File: config.mk
export PLATFORM = asap7
export DESIGN_NAME = ipf_lcu_scheduler
export DESIGN_NICKNAME = d
export VERILOG_FILES = /design/src/rtl/ipf_pkg.sv /design/src/rtl/ipf_row_ring_ptr.sv /design/src/rtl/ipf_lcu_scheduler.sv
export SDC_FILE = /design/constraint.sdc
export NUM_CORES = 1
export LEC_CHECK = 0
export BUFFER_PORTS_ARGS = -buffer_cell BUFx4_ASAP7_75t_R
export CORE_AREA = 0.8 0.8 10.6 10.8
export CORNER = TC
export DETAILED_ROUTE_END_ITERATION = 7
export DIE_AREA = 0 0 11.4 11.6
export HOLD_SLACK_MARGIN = 2.0
export PLACE_DENSITY = 0.69
export SETUP_SLACK_MARGIN = 50.0
export SLEW_MARGIN = 20
export SYNTH_ARGS = -nofsm -noshare
export SYNTH_HDL_FRONTEND = slang
export SYNTH_SLANG_ARGS = --single-unit
File: constraint.sdc
# times in ps, capacitances in fF
create_clock -name clk -period 450 [get_ports clk]
set_input_delay 67.5 -clock clk [delete_from_list [all_inputs] [get_ports clk]]
set_output_delay 67.5 -clock clk [all_outputs]
set_load 10 [all_outputs]
File: src/rtl/ipf_pkg.sv
// Shared types and size helpers for the IPF LCU scheduler.
package ipf_pkg;

    typedef enum logic [1:0] {
        ST_FILL = 2'd0,
        ST_LOAD = 2'd1,
        ST_RUN  = 2'd2,
        ST_FIN  = 2'd3
    } ipf_state_e;

    localparam int IMG_W_LOG2 = 7;
    localparam int LCU_DIM_16 = 16;
    localparam int LCU_DIM_32 = 32;
    localparam int LCU_DIM_64 = 64;

    // Size code 3 is reserved and behaves as 64x64.
    function automatic logic [1:0] eff_size(input logic [1:0] size);
        return (size == 2'd3) ? 2'd2 : size;
    endfunction

    function automatic logic [6:0] lcu_n(input logic [1:0] size);
        case (eff_size(size))
            2'd0:    return 7'(LCU_DIM_16);
            2'd1:    return 7'(LCU_DIM_32);
            default: return 7'(LCU_DIM_64);
        endcase
    endfunction

    function automatic logic [2:0] lcu_max(input logic [1:0] size);
        return 3'd7 >> eff_size(size);
    endfunction

endpackage

File: src/rtl/ipf_row_ring_ptr.sv
// Three-slot rotating pointer for the IPF row ring buffer.
module ipf_row_ring_ptr (
    input  logic       clk,
    input  logic       reset,
    input  logic       init_i,
    input  logic       restart_i,
    input  logic       rot_i,
    output logic [1:0] prev_o,
    output logic [1:0] cur_o,
    output logic [1:0] next_o,
    output logic [1:0] load_slot_o
);
    logic [1:0] prev_q, cur_q, next_q;
    logic [1:0] prev_d, cur_d, next_d;

    always_comb begin
        prev_d = prev_q;
        cur_d  = cur_q;
        next_d = next_q;
        if (init_i) begin
            prev_d = 2'd2;
            cur_d  = 2'd0;
            next_d = 2'd1;
        end else if (restart_i) begin
            prev_d = 2'd0;
            cur_d  = 2'd1;
            next_d = 2'd2;
        end else if (rot_i) begin
            prev_d = cur_q;
            cur_d  = next_q;
            next_d = prev_q;
        end
    end

    always_ff @(posedge clk or posedge reset) begin
        if (reset) begin
            prev_q <= 2'd0;
            cur_q  <= 2'd0;
            next_q <= 2'd0;
        end else begin
            prev_q <= prev_d;
            cur_q  <= cur_d;
            next_q <= next_d;
        end
    end

    assign prev_o      = prev_q;
    assign cur_o       = cur_q;
    assign next_o      = next_q;
    // Rotation happens on row advance, so the freed slot (old prev) now sits in next.
    assign load_slot_o = next_q;

endmodule

File: src/rtl/ipf_lcu_scheduler.sv
// IPF LCU scheduler: paces pixel input, fills the 3-row ring and issues row_start per LCU row.
// Optional stall counter port perf_stall when IPF_SCHED_PERF_EN is defined.
module ipf_lcu_scheduler #(
    parameter int IMG_W_LOG2 = ipf_pkg::IMG_W_LOG2,
    parameter int ADDR_W     = 2 * IMG_W_LOG2,
    parameter int COL_W      = 6
) (
    input  logic              clk,
    input  logic              reset,
    input  logic              in_en,
    input  logic [2:0]        lcu_x,
    input  logic [2:0]        lcu_y,
    input  logic [1:0]        lcu_size,
    input  logic              core_done,
    output logic              busy,
    output logic              wr_en,
    output logic [1:0]        wr_slot,
    output logic [COL_W-1:0]  wr_col,
    output logic              row_start,
    output logic [COL_W-1:0]  row_idx,
    output logic [1:0]        slot_prev,
    output logic [1:0]        slot_cur,
    output logic [1:0]        slot_next,
    output logic              row_top,
    output logic              row_bot,
    output logic [ADDR_W-1:0] row_base_addr,
    output logic              finish
`ifdef IPF_SCHED_PERF_EN
    ,
    output logic [15:0]       perf_stall
`endif
);
    import ipf_pkg::*;

    localparam int CNT_W = COL_W + 1;

    ipf_state_e        state_q, state_d;
    logic              busy_q, busy_d;
    logic              row_start_q, row_start_d;
    logic              finish_q, finish_d;
    logic              row_top_q, row_top_d;
    logic              row_bot_q, row_bot_d;
    logic [COL_W-1:0]  row_idx_q, row_idx_d;
    logic [ADDR_W-1:0] addr_q, addr_calc;
    logic [CNT_W-1:0]  cnt_q, cnt_d;
    logic [2:0]        lcu_x_q, lcu_x_d, lcu_y_q, lcu_y_d;
    logic [1:0]        size_q, size_d;
    logic              upd_row, ring_init, ring_restart, ring_rot;
    logic [1:0]        load_slot;

    logic [CNT_W-1:0]  n;
    logic [COL_W-1:0]  n_m1;
    logic [CNT_W-1:0]  fill_last;
    logic [2:0]        sh;
    logic              accept, done_ok, last_lcu;

    assign n         = lcu_n(size_q);
    assign n_m1      = COL_W'(n - 7'd1);
    assign fill_last = CNT_W'({n, 1'b0} - 8'd1);
    assign sh        = 3'd4 + {1'b0, size_q};
    assign accept    = in_en & ~busy_q;
    assign done_ok   = core_done && (state_q == ST_RUN) && !row_start_q;
    assign last_lcu  = (lcu_x_q == lcu_max(size_q)) && (lcu_y_q == lcu_max(size_q));

    assign wr_en   = accept;
    assign wr_col  = cnt_q[COL_W-1:0] & n_m1;
    assign wr_slot = (state_q == ST_LOAD) ? load_slot : {1'b0, (cnt_q >= n)};

    assign addr_calc = (((ADDR_W'(lcu_y_q) << sh) + ADDR_W'(row_idx_d)) << IMG_W_LOG2)
                     + (ADDR_W'(lcu_x_q) << sh);

    always_comb begin
        state_d      = state_q;
        busy_d       = busy_q;
        row_start_d  = 1'b0;
        finish_d     = finish_q;
        row_top_d    = row_top_q;
        row_bot_d    = row_bot_q;
        row_idx_d    = row_idx_q;
        cnt_d        = cnt_q;
        lcu_x_d      = lcu_x_q;
        lcu_y_d      = lcu_y_q;
        size_d       = size_q;
        upd_row      = 1'b0;
        ring_init    = 1'b0;
        ring_restart = 1'b0;
        ring_rot     = 1'b0;
        case (state_q)
            ST_FILL: begin
                if (accept) begin
                    if (cnt_q == '0) begin
                        lcu_x_d = lcu_x;
                        lcu_y_d = lcu_y;
                        size_d  = eff_size(lcu_size);
                    end
                    if (cnt_q == fill_last) begin
                        state_d     = ST_RUN;
                        busy_d      = 1'b1;
                        row_start_d = 1'b1;
                        cnt_d       = '0;
                        row_idx_d   = '0;
                        row_top_d   = 1'b1;
                        row_bot_d   = 1'b0;
                        upd_row     = 1'b1;
                        ring_init   = 1'b1;
                    end else begin
                        cnt_d = cnt_q + 1'b1;
                    end
                end
            end
            ST_LOAD: begin
                if (accept) begin
                    if (cnt_q[COL_W-1:0] == n_m1) begin
                        state_d     = ST_RUN;
                        busy_d      = 1'b1;
                        row_start_d = 1'b1;
                        cnt_d       = '0;
                    end else begin
                        cnt_d = cnt_q + 1'b1;
                    end
                end
            end
            ST_RUN: begin
                if (done_ok) begin
                    cnt_d = '0;
                    if (row_idx_q == n_m1) begin
                        row_idx_d = '0;
                        row_top_d = 1'b0;
                        row_bot_d = 1'b0;
                        if (last_lcu) begin
                            state_d  = ST_FIN;
                            busy_d   = 1'b1;
                            finish_d = 1'b1;
                        end else begin
                            state_d      = ST_FILL;
                            busy_d       = 1'b0;
                            ring_restart = 1'b1;
                        end
                    end else begin
                        row_idx_d = row_idx_q + 1'b1;
                        row_top_d = 1'b0;
                        row_bot_d = (row_idx_d == n_m1);
                        upd_row   = 1'b1;
                        ring_rot  = 1'b1;
                        // Bottom row has no row below to fetch: start it straight away.
                        if (row_idx_d == n_m1) begin
                            row_start_d = 1'b1;
                        end else begin
                            state_d = ST_LOAD;
                            busy_d  = 1'b0;
                        end
                    end
                end
            end
            default: begin
                busy_d = 1'b1;
            end
        endcase
    end

    always_ff @(posedge clk or posedge reset) begin
        if (reset) begin
            state_q     <= ST_FILL;
            busy_q      <= 1'b0;
            row_start_q <= 1'b0;
            finish_q    <= 1'b0;
            row_top_q   <= 1'b0;
            row_bot_q   <= 1'b0;
            row_idx_q   <= '0;
            addr_q      <= '0;
            cnt_q       <= '0;
            lcu_x_q     <= '0;
            lcu_y_q     <= '0;
            size_q      <= '0;
        end else begin
            state_q     <= state_d;
            busy_q      <= busy_d;
            row_start_q <= row_start_d;
            finish_q    <= finish_d;
            row_top_q   <= row_top_d;
            row_bot_q   <= row_bot_d;
            row_idx_q   <= row_idx_d;
            cnt_q       <= cnt_d;
            lcu_x_q     <= lcu_x_d;
            lcu_y_q     <= lcu_y_d;
            size_q      <= size_d;
            if (upd_row) addr_q <= addr_calc;
        end
    end

    ipf_row_ring_ptr u_ring (
        .clk         (clk),
        .reset       (reset),
        .init_i      (ring_init),
        .restart_i   (ring_restart),
        .rot_i       (ring_rot),
        .prev_o      (slot_prev),
        .cur_o       (slot_cur),
        .next_o      (slot_next),
        .load_slot_o (load_slot)
    );

`ifdef IPF_SCHED_PERF_EN
    logic [15:0] perf_q;
    always_ff @(posedge clk or posedge reset) begin
        if (reset) begin
            perf_q <= 16'd0;
        end else if ((state_q == ST_RUN) && busy_q && (perf_q != 16'hFFFF)) begin
            perf_q <= perf_q + 16'd1;
        end
    end
    assign perf_stall = perf_q;
`endif

    assign busy          = busy_q;
    assign row_start     = row_start_q;
    assign finish        = finish_q;
    assign row_top       = row_top_q;
    assign row_bot       = row_bot_q;
    assign row_idx       = row_idx_q;
    assign row_base_addr = addr_q;

endmodule

==> impl_summary.log, run 1 <==
INFO  metric drt_iter0_drc = 91
INFO  metric totalNegativeSetupSlack = 0 ps
INFO  metric critPathRequiredTime = 497 ps
INFO  metric avgViaCountPerCell = 6.537
INFO  metric ys.warnings.count = 1
INFO  metric initial_utilization = 47.42%
INFO  metric n_fill_cell = around 560
INFO  metric slew_headroom = a little over a third
INFO  metric fin_total_pwr = 0.9942 mW
INFO  metric synthesized_netlist_cell_count = approximately 340
INFO  metric setup_viol_count_final = 0
INFO  metric drcViolationCount = 0
INFO  metric max_clock_freq = 2480 MHz
INFO  metric timing_hold_violations_final = 0
INFO  metric numClockSinks = 44
INFO  metric cts_buffer_depth = 2
INFO  metric cts_made_buffers = 5
INFO  metric num_antenna_cells = 0
INFO  metric die_w = 11.40 µm
INFO  metric drt_pre_antenna_iters = 4
INFO  metric netlist.area_leader.share = 36.02%
INFO  metric synth-seq-cells = 44
INFO  metric placed_cells_incl_taps = 502
INFO  metric finish.cell_count_without_fillers = 534
INFO  metric hold_start = lcu_y[1]
INFO  metric cpMostUsedCell = NAND2x1_ASAP7_75t_R
INFO  metric insertion_delay = 57 ps
INFO  metric r2r_start = row_idx[3]
INFO  metric grtUsageTotal = 8.381%
INFO  metric clock-root-buffer = BUFx2_ASAP7_75t_R
INFO  metric post_synth_most_frequent_cells = 46 x INVx1_ASAP7_75t_R, 44 x DFFASRHQNx1_ASAP7_75t_R, 31 x AO21x1_ASAP7_75t_R
INFO  metric dieHeight = 11.60 µm
INFO  metric post_synth_main_area_contributors = DFFASRHQNx1_ASAP7_75t_R 36%, AO21x1_ASAP7_75t_R 5.9%, INVx1_ASAP7_75t_R 4.3%
INFO  metric fin_crit_sh = ~90%
INFO  metric core.rowCount = 37
INFO  metric seq_area_frac_synth = 36.02%
INFO  metric io_buffers = 47
INFO  metric final_antenna_net_count = 0
INFO  metric critical-path-top-delay-family = simple AND/OR/NAND/NOR gates
INFO  metric max_slew.worst_pin.slew = 207.3 ps
INFO  metric coreArea = 97.64 µm²
INFO  metric synth_top_cell_by_area = DFFASRHQNx1_ASAP7_75t_R
INFO  metric worst-endpoint-arrival = about 450 ps
INFO  metric die_outline_area = between 100 and 150 µm²
INFO  metric syn_avg_cell_area = 0.1350 µm²
INFO  metric worst_setup_path_start_kind = register
INFO  metric worst_path_max_delay_cell = DFFASRHQNx1_ASAP7_75t_R
INFO  metric ys.flop_type = DFFASRHQNx1_ASAP7_75t_R
INFO  metric timing.critical_path.to_type = register
INFO  metric power.density = around 17000 mW/mm²
INFO  metric synth_cell_type_count = 47
INFO  metric globalplace.congestion = approximately 0.56
INFO  metric final_layout_size_suffix_gt1_share = 40.43%
INFO  metric cap_violations = 0
INFO  metric synth_async_sr_flop_share = 100.0%
INFO  metric worst_hold_check_path_type = input port to register
INFO  metric critical_path.startpoint = row_idx[3]
INFO  metric mappedNetlistArea = 46.31 µm²
INFO  metric run_status = completed
INFO  metric routedWlPerCell = 1.691 µm
INFO  metric grt_max_degree = 45
INFO  metric cts.reportedPaths.clkPinSlew = 42 ps
INFO  metric via_count_of_the_first_global_routing_pass = 3258
INFO  metric cts_tree = built
INFO  metric nNetsFinal = around 470
INFO  metric totalWireLength = 903 µm
INFO  metric timing.critical_path.slowest_cell_delay = 80 ps
INFO  metric timing.setup.critical_path_class = register to register
INFO  metric fin_skew = 5.672 ps
INFO  metric ioPinCount = 52
INFO  metric finalWorstPathRequiredPeriod = 403.3 ps
INFO  metric most_instantiated_library_cell_after_synthesis = INVx1_ASAP7_75t_R
INFO  metric vdd.ir_drop.worst = around 5800 µV
INFO  metric worstPathBufferInverterCount = 1
INFO  metric critical_path.cell_chain = OR4x1 > XNOR2x2 > NAND2x1 > OA22x2 > OR2x2 > INVx2 > FAx1 > NAND2x1 > AO31x2 > AND3x2
INFO  metric sequentialPowerShare = 22.1%
INFO  metric setup_repair_after_global_routing_missed_its_margin = yes
INFO  metric maxSlewViolCount = 0
INFO  metric internal_power = 0.5172 mW
INFO  metric grt_pass1_wl = 1483 µm
INFO  metric total_via_count_after_detailed_routing = 3491
INFO  metric power.switching = 0.4769 mW
INFO  metric worstPathMaxFanout = 6
INFO  metric grt.overflow.total = 0
INFO  metric power.share.combinational = 71.8%
INFO  metric clock_power_share = under 10%
INFO  metric area_growth = 23.87%
INFO  metric htreeDepth = 2
INFO  metric place_hpwl = 677.8 µm
INFO  metric switching_power_share_of_the_total = 47.97%
INFO  metric leakagePower = 46.01 nW
## final timing paths
kind,cells past startpoint,endpoint,slack (ps)
setup / recovery,10,row_base_addr[12],47
hold / removal,2,lcu_y_q[1],32
setup reg to reg,10,row_base_addr[12],47
hold reg to reg,1,row_base_addr[4],55
max in group asynchronous,2,lcu_y_q[2],346
min in group asynchronous,2,u_ring.prev_o[0],59
## final cells by class
type / instances / area (µm²) / share of cell area, %
flip-flops and latches: 44 / 16.68 / 29.08
tie cells: 48 / 2.100 / 3.660
multi-input cells: 224 / 25.06 / 43.70
repair buffers: 85 / 8.296 / 14.46
well taps: 74 / 2.158 / 3.762
clock buffers: 8 / 0.6853 / 1.195
inverters: 51 / 2.377 / 4.143
## what timing repair did
action | 4_1_cts | 5_1_grt
pin swaps | 8 | 9
gates resized for setup | 5 | 0
cloned | 0 | 0
setup buffers | 15 | 9
endpoints found under the setup margin | 4 | 3
hold buffers | 0 | 0
## metrics by stage
| stage | utilization [%] | setup WS, ps | hold slack (ps) | cell area (µm²) |
|---|---|---|---|---|
| after floorplan | - | 38.29 | 54.76 | 48.35 |
| after global placement | 55.68 | 33.80 | 58.09 | 54.37 |
| after detailed placement | 55.68 | 29.18 | 58.95 | 54.37 |
| after CTS | 57.94 | 46.98 | 32.13 | 56.57 |
| after global routing | 58.74 | 34.44 | 28.10 | 57.36 |
| final | 58.74 | 46.74 | 32.43 | 57.36 |
## placed cells by master, fill, tap and decap left out, types with 5 or more instances in the layout
cell type,netlist,final
AO21x1_ASAP7_75t_R,31,30
AND3x1_ASAP7_75t_R,19,19
OA21x2_ASAP7_75t_R,16,16
INVx1_ASAP7_75t_R,46,44
DFFASRHQNx1_ASAP7_75t_R,44,44
BUFx4_ASAP7_75t_R,0,47
OR2x2_ASAP7_75t_R,7,7
BUFx3_ASAP7_75t_R,1,35
TIEHIx1_ASAP7_75t_R,1,44
AND4x1_ASAP7_75t_R,6,6
NAND2x1_ASAP7_75t_R,23,23
XNOR2x2_ASAP7_75t_R,10,10
AOI21x1_ASAP7_75t_R,8,8
NOR2x1_ASAP7_75t_R,11,11
XOR2x2_ASAP7_75t_R,5,5
INVx2_ASAP7_75t_R,4,5
OR4x1_ASAP7_75t_R,5,5
OA211x2_ASAP7_75t_R,7,7
AND2x2_ASAP7_75t_R,16,16
OR3x1_ASAP7_75t_R,12,11
BUFx2_ASAP7_75t_R,15,7
## cells by family (layout without fill, tap and decap cells)
kind of cell / count (synthesis) / count (layout) / synth area share (%)
buffers and inverters: 73 / 144 / 9.729
other: 2 / 48 / 0.1889
XOR/XNOR: 17 / 17 / 5.951
adder cells (fa/ha/maj): 2 / 2 / 0.8816
AND/OR/NAND/NOR: 115 / 115 / 23.77
AO/OA/AOI/OAI: 90 / 90 / 23.46
flip-flops: 44 / 44 / 36.02
## power groups by stage
stage,Combinational [mW],Clock [mW],Sequential [mW]
6_report,0.713,0.0611,0.220
5_1_grt,0.741,0.0640,0.224
4_1_cts,0.702,0.0611,0.221
3_5_place_dp,0.664,0,0.233
3_3_place_gp,0.662,0,0.231
2_1_floorplan,0.571,0,0.225
## registers in the layout, indices dropped and copies added (netlist names)
register            flops
lcu_x_q                 3
cnt_q                   7
row_start               1
row_idx                 6
u_ring.prev_o           2
u_ring.load_slot_o      2
size_q                  2
state_q                 2
row_bot                 1
u_ring.cur_o            2
finish                  1
row_top                 1
lcu_y_q                 3
row_base_addr          10
busy                    1
## worst register-to-register path, stage by stage, from the launching register on
cell and delay, ps:
DFFASRHQNx1_ASAP7_75t_R 80, OR4x1_ASAP7_75t_R 63, XNOR2x2_ASAP7_75t_R 39, NAND2x1_ASAP7_75t_R 8
OA22x2_ASAP7_75t_R 26, OR2x2_ASAP7_75t_R 25, INVx2_ASAP7_75t_R 9, FAx1_ASAP7_75t_R 57
NAND2x1_ASAP7_75t_R 31, AO31x2_ASAP7_75t_R 30, AND3x2_ASAP7_75t_R 26
## per-layer routing
metal | up-vias | wire length (µm) | GRT usage [%]
M1 | 1333 | - | -
M2 | 1961 | 359 | 18.74
M3 | 166 | 454 | 17.70
M4 | 31 | 63 | 2.248
M5 | 0 | 25 | 2.050
M6 | 0 | 0 | 0
M7 | - | 0 | 0
Note: power is estimated with default switching activity, not from simulation.
==> run 2, diff against run 1 <==
- PLACE_DENSITY: 0.69 -> 0.78
- clock period: 450 -> 414 ps (I/O delays scaled with it)
==> run 2 against run 1 <==
- setup slack lost 28 ps
- critical endpoint unchanged
- largest cell class unchanged
- via count increased by 2.3%
- largest power group unchanged
- clock skew increased by 0.54 ps
- total power grew 14%
==> impl_summary.log, run 2 (synthesized netlist as in run 1, its figures left out) <==
INFO  metric wl_m3 = 493 µm (+8.6%)
INFO  metric drt_iter0_drc = 116 (+27%)
INFO  metric routedWlPerCell = 1.709 µm (+1.1%)
INFO  metric drt_pre_antenna_iters = 4 (unchanged)
INFO  metric insertion_delay = 57 ps (about the same)
INFO  metric num_antenna_cells = 0 (unchanged)
INFO  metric leakagePower = 49.19 nW (+6.9%)
INFO  metric worst_path_max_delay_cell = DFFASRHQNx1_ASAP7_75t_R
INFO  metric grt_max_degree = 45 (unchanged)
INFO  metric critical_path_cell_count = 12 (+2)
INFO  metric power.density = 19130 mW/mm² (+10%)
INFO  metric total_via_count_after_detailed_routing = 3572 (+2.3%)
INFO  metric critical-path-top-delay-family = simple AND/OR/NAND/NOR gates
INFO  metric htreeDepth = 2 (unchanged)
INFO  metric globalplace.congestion = 0.5543 (-1.1%)
INFO  metric finalWorstPathRequiredPeriod = 394.9 ps (-8.407 ps)
INFO  metric fin_skew = 6.212 ps (+0.5404 ps)
INFO  metric register_area = 16.68 µm² (unchanged)
INFO  metric area_growth = 27.96%
INFO  metric worst-endpoint-arrival = 435 ps (-15 ps)
INFO  metric place_hpwl = 716.8 µm (+5.8%)
INFO  metric groute.layer.m4.usage = 2.337% (+0.089 points)
INFO  metric drcViolationCount = 0 (unchanged)
INFO  metric worst_hold_check_path_type = input port to register
INFO  metric critPathRequiredTime = 454 ps (-43 ps)
INFO  metric m2_usage = 18.95% (+0.21 points)
INFO  metric cts_tree = built
INFO  metric cts_buffer_depth = 2 (unchanged)
INFO  metric io_buffers = 47 (unchanged)
INFO  metric mostFrequentLayoutCell = BUFx3_ASAP7_75t_R
INFO  metric cts_made_buffers = 5 (unchanged)
INFO  metric run_status = completed
INFO  metric grt_pass1_wl = 1541 µm (+3.9%)
INFO  metric totalNegativeSetupSlack = 0 ps (unchanged)
INFO  metric timing_hold_violations_final = 0 (unchanged)
INFO  metric max_clock_freq = 2533 MHz (+2.1%)
INFO  metric totalWireLength = 945 µm (+4.7%)
INFO  metric core.rowCount = 37 (unchanged)
INFO  metric numClockSinks = 44 (unchanged)
INFO  metric routed-wl-m4 = 89 µm (+41%)
INFO  metric fin_total_pwr = 1.134 mW (+14%)
INFO  metric grt.overflow.total = 0 (unchanged)
INFO  metric initial_utilization = 47.42% (unchanged)
INFO  metric finish.cell_count_without_fillers = 553 (+3.6%)
INFO  metric cts.reportedPaths.clkPinSlew = 43 ps (about the same)
INFO  metric n_fill_cell = 517 (-7.2%)
INFO  metric worstPathBufferInverterCount = 3 (+2)
INFO  metric combined_area_of_the_multi_input_logic_cells = 25.11 µm² (+0.17%)
INFO  metric wl_m2 = 337 µm (-6.1%)
INFO  metric placed_cells_incl_taps = 519 (+3.4%)
INFO  metric busiest_layer = M2
INFO  metric largest_reg_flops = 10 (unchanged)
INFO  metric setup_repair_after_global_routing_missed_its_margin = yes
INFO  metric die_w = 11.40 µm (unchanged)
INFO  metric worst_setup_path_start_kind = register
INFO  metric worstPathMaxFanout = 6 (unchanged)
INFO  metric final_antenna_net_count = 0 (unchanged)
INFO  metric nNetsFinal = 492 (+4.0%)
INFO  metric coreArea = 97.64 µm² (unchanged)
INFO  metric min_path_cells = 2 (unchanged)
INFO  metric setup_viol_count_final = 0 (unchanged)
INFO  metric clock-root-buffer = BUFx2_ASAP7_75t_R
INFO  metric timing.setup.critical_path_class = register to register
INFO  metric final_layout_size_suffix_gt1_share = 43.01% (+2.6 points)
INFO  metric timing.critical_path.to_type = register
INFO  metric fin_crit_sh = 95.38% (+5.8 points)
INFO  metric vdd.ir_drop.worst = 5908 µV (+1.7%)
INFO  metric critical_path.cell_chain = BUFx6f > XNOR2x1 > AND3x4 > AO21x1 > OA22x2 > OR2x2 > INVx2 > FAx1 > BUFx3 > NAND2x2 > AO31x2 > AND3x2
INFO  metric ioPinCount = 52 (unchanged)
INFO  metric avgViaCountPerCell = 6.459 (-1.2%)
INFO  metric r2r.worst_path.cells = 12 (+2)
INFO  metric mostFrequentLayoutCells = 52 x BUFx3_ASAP7_75t_R, 46 x BUFx4_ASAP7_75t_R, 44 x DFFASRHQNx1_ASAP7_75t_R, 44 x TIEHIx1_ASAP7_75t_R, 43 x INVx1_ASAP7_75t_R
INFO  metric slew_headroom = 35.61% (+0.38 points)
INFO  metric die_outline_area = 132.2 µm² (unchanged)
INFO  metric timing.critical_path.slowest_cell_delay = 73 ps (-7 ps)
INFO  metric maxSlewViolCount = 0 (unchanged)
INFO  metric cap_violations = 0 (unchanged)
INFO  metric dieHeight = 11.60 µm (unchanged)
INFO  metric groute.layer.m3.usage = 18.83% (+1.1 points)
INFO  metric max_slew.worst_pin.slew = 206.1 ps (-1.212 ps)
INFO  metric via_count_of_the_first_global_routing_pass = 3356 (+3.0%)
INFO  metric grtUsageTotal = 8.670% (+0.29 points)
-- run 2: area by class of cell --
type                    count  share of cell area, %
clock buffers               7                  1.083
clock inverters             1                 0.1230
inverters                  51                  4.060
multi-input cells         224                  42.37
flip-flops and latches     44                  28.15
well taps                  74                  3.642
tie cells                  48                  3.543
repair buffers            104                  17.03
-- run 2: per-stage QoR --
stage | area, µm² | worst slack (ps) | hold slack (ps) | util (%)
floorplan | 48.43 | 2.285 | 54.76 | -
global placement | 55.99 | 11.10 | 57.41 | 57.34
detailed placement | 55.99 | 3.920 | 57.36 | 57.34
CTS | 57.98 | 24.65 | 26.30 | 59.38
global route | 59.25 | 15.37 | 23.37 | 60.68
finish | 59.25 | 19.15 | 25.72 | 60.68
-- run 2: final timing paths --
kind	startpoint	to	slack (ps)
min in group asynchronous	reset	u_ring.cur_o[0]	45
max in group asynchronous	reset	row_base_addr[5]	315
setup / recovery	size_q[1]	row_base_addr[12]	19
setup reg to reg	size_q[1]	row_base_addr[12]	19
hold / removal	lcu_y[1]	lcu_y_q[1]	26
hold reg to reg	row_base_addr[4]	row_base_addr[4]	55
-- run 2: power by group --
| group | switching [mW] | internal (mW) |
|---|---|---|
| clock | 0.0423 | 0.0258 |
| combinational | 0.452 | 0.380 |
| sequential | 0.0424 | 0.192 |
-- run 2: routing by layer --
metal  share of wire [%]  up-vias
M2                    36     1958
M3                    52      212
M6                     0        0
M5                   2.5        0
M7                     0        -
M4                   9.4       31
M1                     -     1371
-- run 2: timing repair --
action | 4_1_cts | 5_1_grt
pin swaps | 11 | 11
endpoints found under the setup margin | 7 | 6
setup buffers | 13 | 13
resized for setup | 3 | 3
hold buffers | 0 | 0
==> run 3, diff against run 2 <==
- CTS_CLUSTER_SIZE: unset -> 12
- clock period: 414 -> 465 ps (I/O delays scaled with it)
==> run 3 against run 2 <==
- final area decreased by 5.1%
- clock power decreased by 14%
- largest power group unchanged
- routed wire length down 2.9%
- maximum frequency decreased by 5.8%
- sequential share of layout area is 1.5 points higher
- count of clock-buffer cells in the layout grew 1
- core utilization decreased by 3.1 points
- hold slack improved by 9.2 ps
- sequential cell count stayed put
- first-iteration DRC count decreased by 16%
==> impl_summary.log, run 3 (synthesized netlist as in run 1, its figures left out) <==
INFO  metric insertion_delay = 56 ps (about the same)
INFO  metric cts_buffer_depth = 2 (unchanged)
INFO  metric numClockSinks = 44 (unchanged)
INFO  metric crit-reg2reg-capture = row_base_addr[12]
INFO  metric cts.hold.buffers_added = 0 (unchanged)
INFO  metric via_count_of_the_first_global_routing_pass = 3318 (-1.1%)
INFO  metric total_via_count_after_detailed_routing = 3476 (-2.7%)
INFO  metric max_clock_freq = 2386 MHz (-5.8%)
INFO  metric mostFrequentLayoutCell = BUFx4_ASAP7_75t_R
INFO  metric finish.utilization = 57.58% (-3.1 points)
INFO  metric totalNegativeSetupSlack = 0 ps (unchanged)
INFO  metric avgViaCountPerCell = 6.646 (+2.9%)
INFO  metric critPathRequiredTime = 505 ps (+52 ps)
INFO  metric groute.layer.m4.usage = 2.130% (-0.21 points)
INFO  metric cap_violations = 0 (unchanged)
INFO  metric maxSlewViolCount = 0 (unchanged)
INFO  metric r2r_start = size_q[1]
INFO  metric setup_repair_after_global_routing_missed_its_margin = yes
INFO  metric globalplace.congestion = 0.5511 (-0.58%)
INFO  metric cts_made_buffers = 5 (unchanged)
INFO  metric setup_viol_count_final = 0 (unchanged)
INFO  metric drcViolationCount = 0 (unchanged)
INFO  metric worst-endpoint-arrival = 460 ps (+25 ps)
INFO  metric die_w = 11.40 µm (unchanged)
INFO  metric critical-path-top-delay-family = compound AO/OA/AOI/OAI gates
INFO  metric largest_reg_flops = 10 (unchanged)
INFO  metric nNetsFinal = 462 (-6.1%)
INFO  metric worst_setup_path_start_kind = register
INFO  metric area_growth = 21.41%
INFO  metric power.density = 16800 mW/mm² (-12%)
INFO  metric num_antenna_cells = 0 (unchanged)
INFO  metric worst_hold_check_path_type = input port to register
INFO  metric r2r.worst_path.cells = 11 (-1)
INFO  metric cts.reportedPaths.clkPinSlew = 41 ps (-2 ps)
INFO  metric grt_max_degree = 45 (unchanged)
INFO  metric finalWorstPathRequiredPeriod = 419.1 ps (+24.26 ps)
INFO  metric hold-path-endpoint = lcu_x_q[1]
INFO  metric io_buffers = 47 (unchanged)
INFO  metric slew_headroom = 30.72% (-4.9 points)
INFO  metric run_status = completed
INFO  metric core.rowCount = 37 (unchanged)
INFO  metric final_layout_size_suffix_gt1_share = 38.98% (-4.0 points)
INFO  metric timing.critical_path.slowest_cell_delay = 87 ps (+14 ps)
INFO  metric cpMostUsedCell = AO21x1_ASAP7_75t_R
INFO  metric hold_start = lcu_x[1]
INFO  metric grtUsageTotal = 8.594% (-0.076 points)
INFO  metric routedWlPerCell = 1.755 µm (+2.7%)
INFO  metric timing.setup.critical_path_class = register to register
INFO  metric finish.cell_count_without_fillers = 523 (-5.4%)
INFO  metric fin_total_pwr = 0.9448 mW (-17%)
INFO  metric place_hpwl = 692.5 µm (-3.4%)
INFO  metric htreeDepth = 2 (unchanged)
INFO  metric timing.critical_path.to_type = register
INFO  metric leakagePower = 43.79 nW (-11%)
INFO  metric totalWireLength = 918 µm (-2.9%)
INFO  metric fin_skew = 5.671 ps (-0.5411 ps)
INFO  metric timing_hold_violations_final = 0 (unchanged)
INFO  metric die_outline_area = 132.2 µm² (unchanged)
INFO  metric drt_pre_antenna_iters = 4 (unchanged)
INFO  metric worstPathBufferInverterCount = 2 (-1)
INFO  metric worstPathMaxFanout = 5 (-1)
INFO  metric vdd.ir_drop.worst = 5550 µV (-6.1%)
INFO  metric ioPinCount = 52 (unchanged)
INFO  metric reg2reg_setup_slack = 46 ps (+27 ps)
INFO  metric worst_path_max_delay_cell = DFFASRHQNx1_ASAP7_75t_R
INFO  metric min_path_cells = 2 (unchanged)
INFO  metric groute.layer.m3.usage = 18.48% (-0.35 points)
INFO  metric worst_hold_slack = 34.88 ps (+9.160 ps)
INFO  metric mostFrequentLayoutCells = 47 x BUFx4_ASAP7_75t_R, 44 x INVx1_ASAP7_75t_R, 44 x DFFASRHQNx1_ASAP7_75t_R, 44 x TIEHIx1_ASAP7_75t_R, 30 x AO21x1_ASAP7_75t_R
INFO  metric placed_cells_incl_taps = 500 (-3.7%)
INFO  metric clock-root-buffer = BUFx2_ASAP7_75t_R
INFO  metric busiest_layer = M2
INFO  metric m2_usage = 19.04% (+0.084 points)
INFO  metric final_antenna_net_count = 0 (unchanged)
INFO  metric drt_iter0_drc = 97 (-16%)
INFO  metric grt.overflow.total = 0 (unchanged)
INFO  metric dieHeight = 11.60 µm (unchanged)
INFO  metric critical_path.cell_chain = BUFx3 > AO21x1 > AOI21x1 > AO21x1 > OA22x2 > OR2x2 > INVx2 > FAx1 > NAND2x1 > AO31x2 > AND3x2
INFO  metric cts_tree = built
INFO  metric fin_crit_sh = 90.13% (-5.2 points)
INFO  metric grt_pass1_wl = 1530 µm (-0.71%)
INFO  metric max_slew.worst_pin.slew = 221.7 ps (+15.65 ps)
INFO  metric initial_utilization = 47.42% (unchanged)
INFO  metric coreArea = 97.64 µm² (unchanged)
==> run 3: changes by cell type in the layout (fill, tap and decap cells not counted), sizes merged <==
cell and delta:
BUF -29, INV -1
==> run 3: layout make-up <==
type | instances | area [µm²]
Clock buffer | 8 | 0.6853
Fill cell | 550 | 41.42
Inverter | 51 | 2.377
Multi-Input combinational cell | 224 | 25.06
Sequential cell | 44 | 16.68
Tap cell | 74 | 2.158
Tie cell | 48 | 2.100
Timing Repair Buffer | 74 | 7.159
==> run 3: power by group <==
| part | switching, mW | leakage, nW | internal, mW | total (mW) |
|---|---|---|---|---|
| logic | 0.375 | 35.5 | 0.292 | 0.667 |
| registers | 0.0480 | 7.54 | 0.171 | 0.219 |
| clock network | 0.0362 | 0.716 | 0.0224 | 0.0585 |
| total | 0.460 | 43.8 | 0.485 | 0.945 |
==> run 3: repair_timing <==
item / CTS / global route
gates resized for setup: 1 / 2
setup endpoints to repair: 2 / 4
setup buffers: 9 / 6
pin swaps: 5 / 5
==> run 3: worst max path at each step <==
stage | start | depth (start not counted) | end | slack [ps]
after global routing | size_q[1] | 11 | row_base_addr[12] | 32
after CTS | size_q[1] | 10 | row_base_addr[9] | 50
after floorplan | size_q[0] | 10 | row_base_addr[12] | 49
final | size_q[1] | 11 | row_base_addr[12] | 46
after detailed placement | size_q[1] | 10 | row_base_addr[12] | 26
after global placement | size_q[1] | 10 | row_base_addr[12] | 32
==> run 3: per-layer routing <==
| metal | up-vias | wire [µm] |
|---|---|---|
| M1 | 1311 | - |
| M2 | 1928 | 346 |
| M3 | 201 | 474 |
| M4 | 36 | 70 |
| M5 | 0 | 27 |
| M6 | 0 | 0 |
| M7 | - | 0 |
==> run 3: metrics by stage <==
step                      worst slack (ps)  cell area (µm²)
after floorplan                      49.28            48.33
after global placement               32.33            54.18
after detailed placement             25.94            54.18
after CTS                            49.89            55.67
after global routing                 32.31            56.22
final                                45.89            56.22
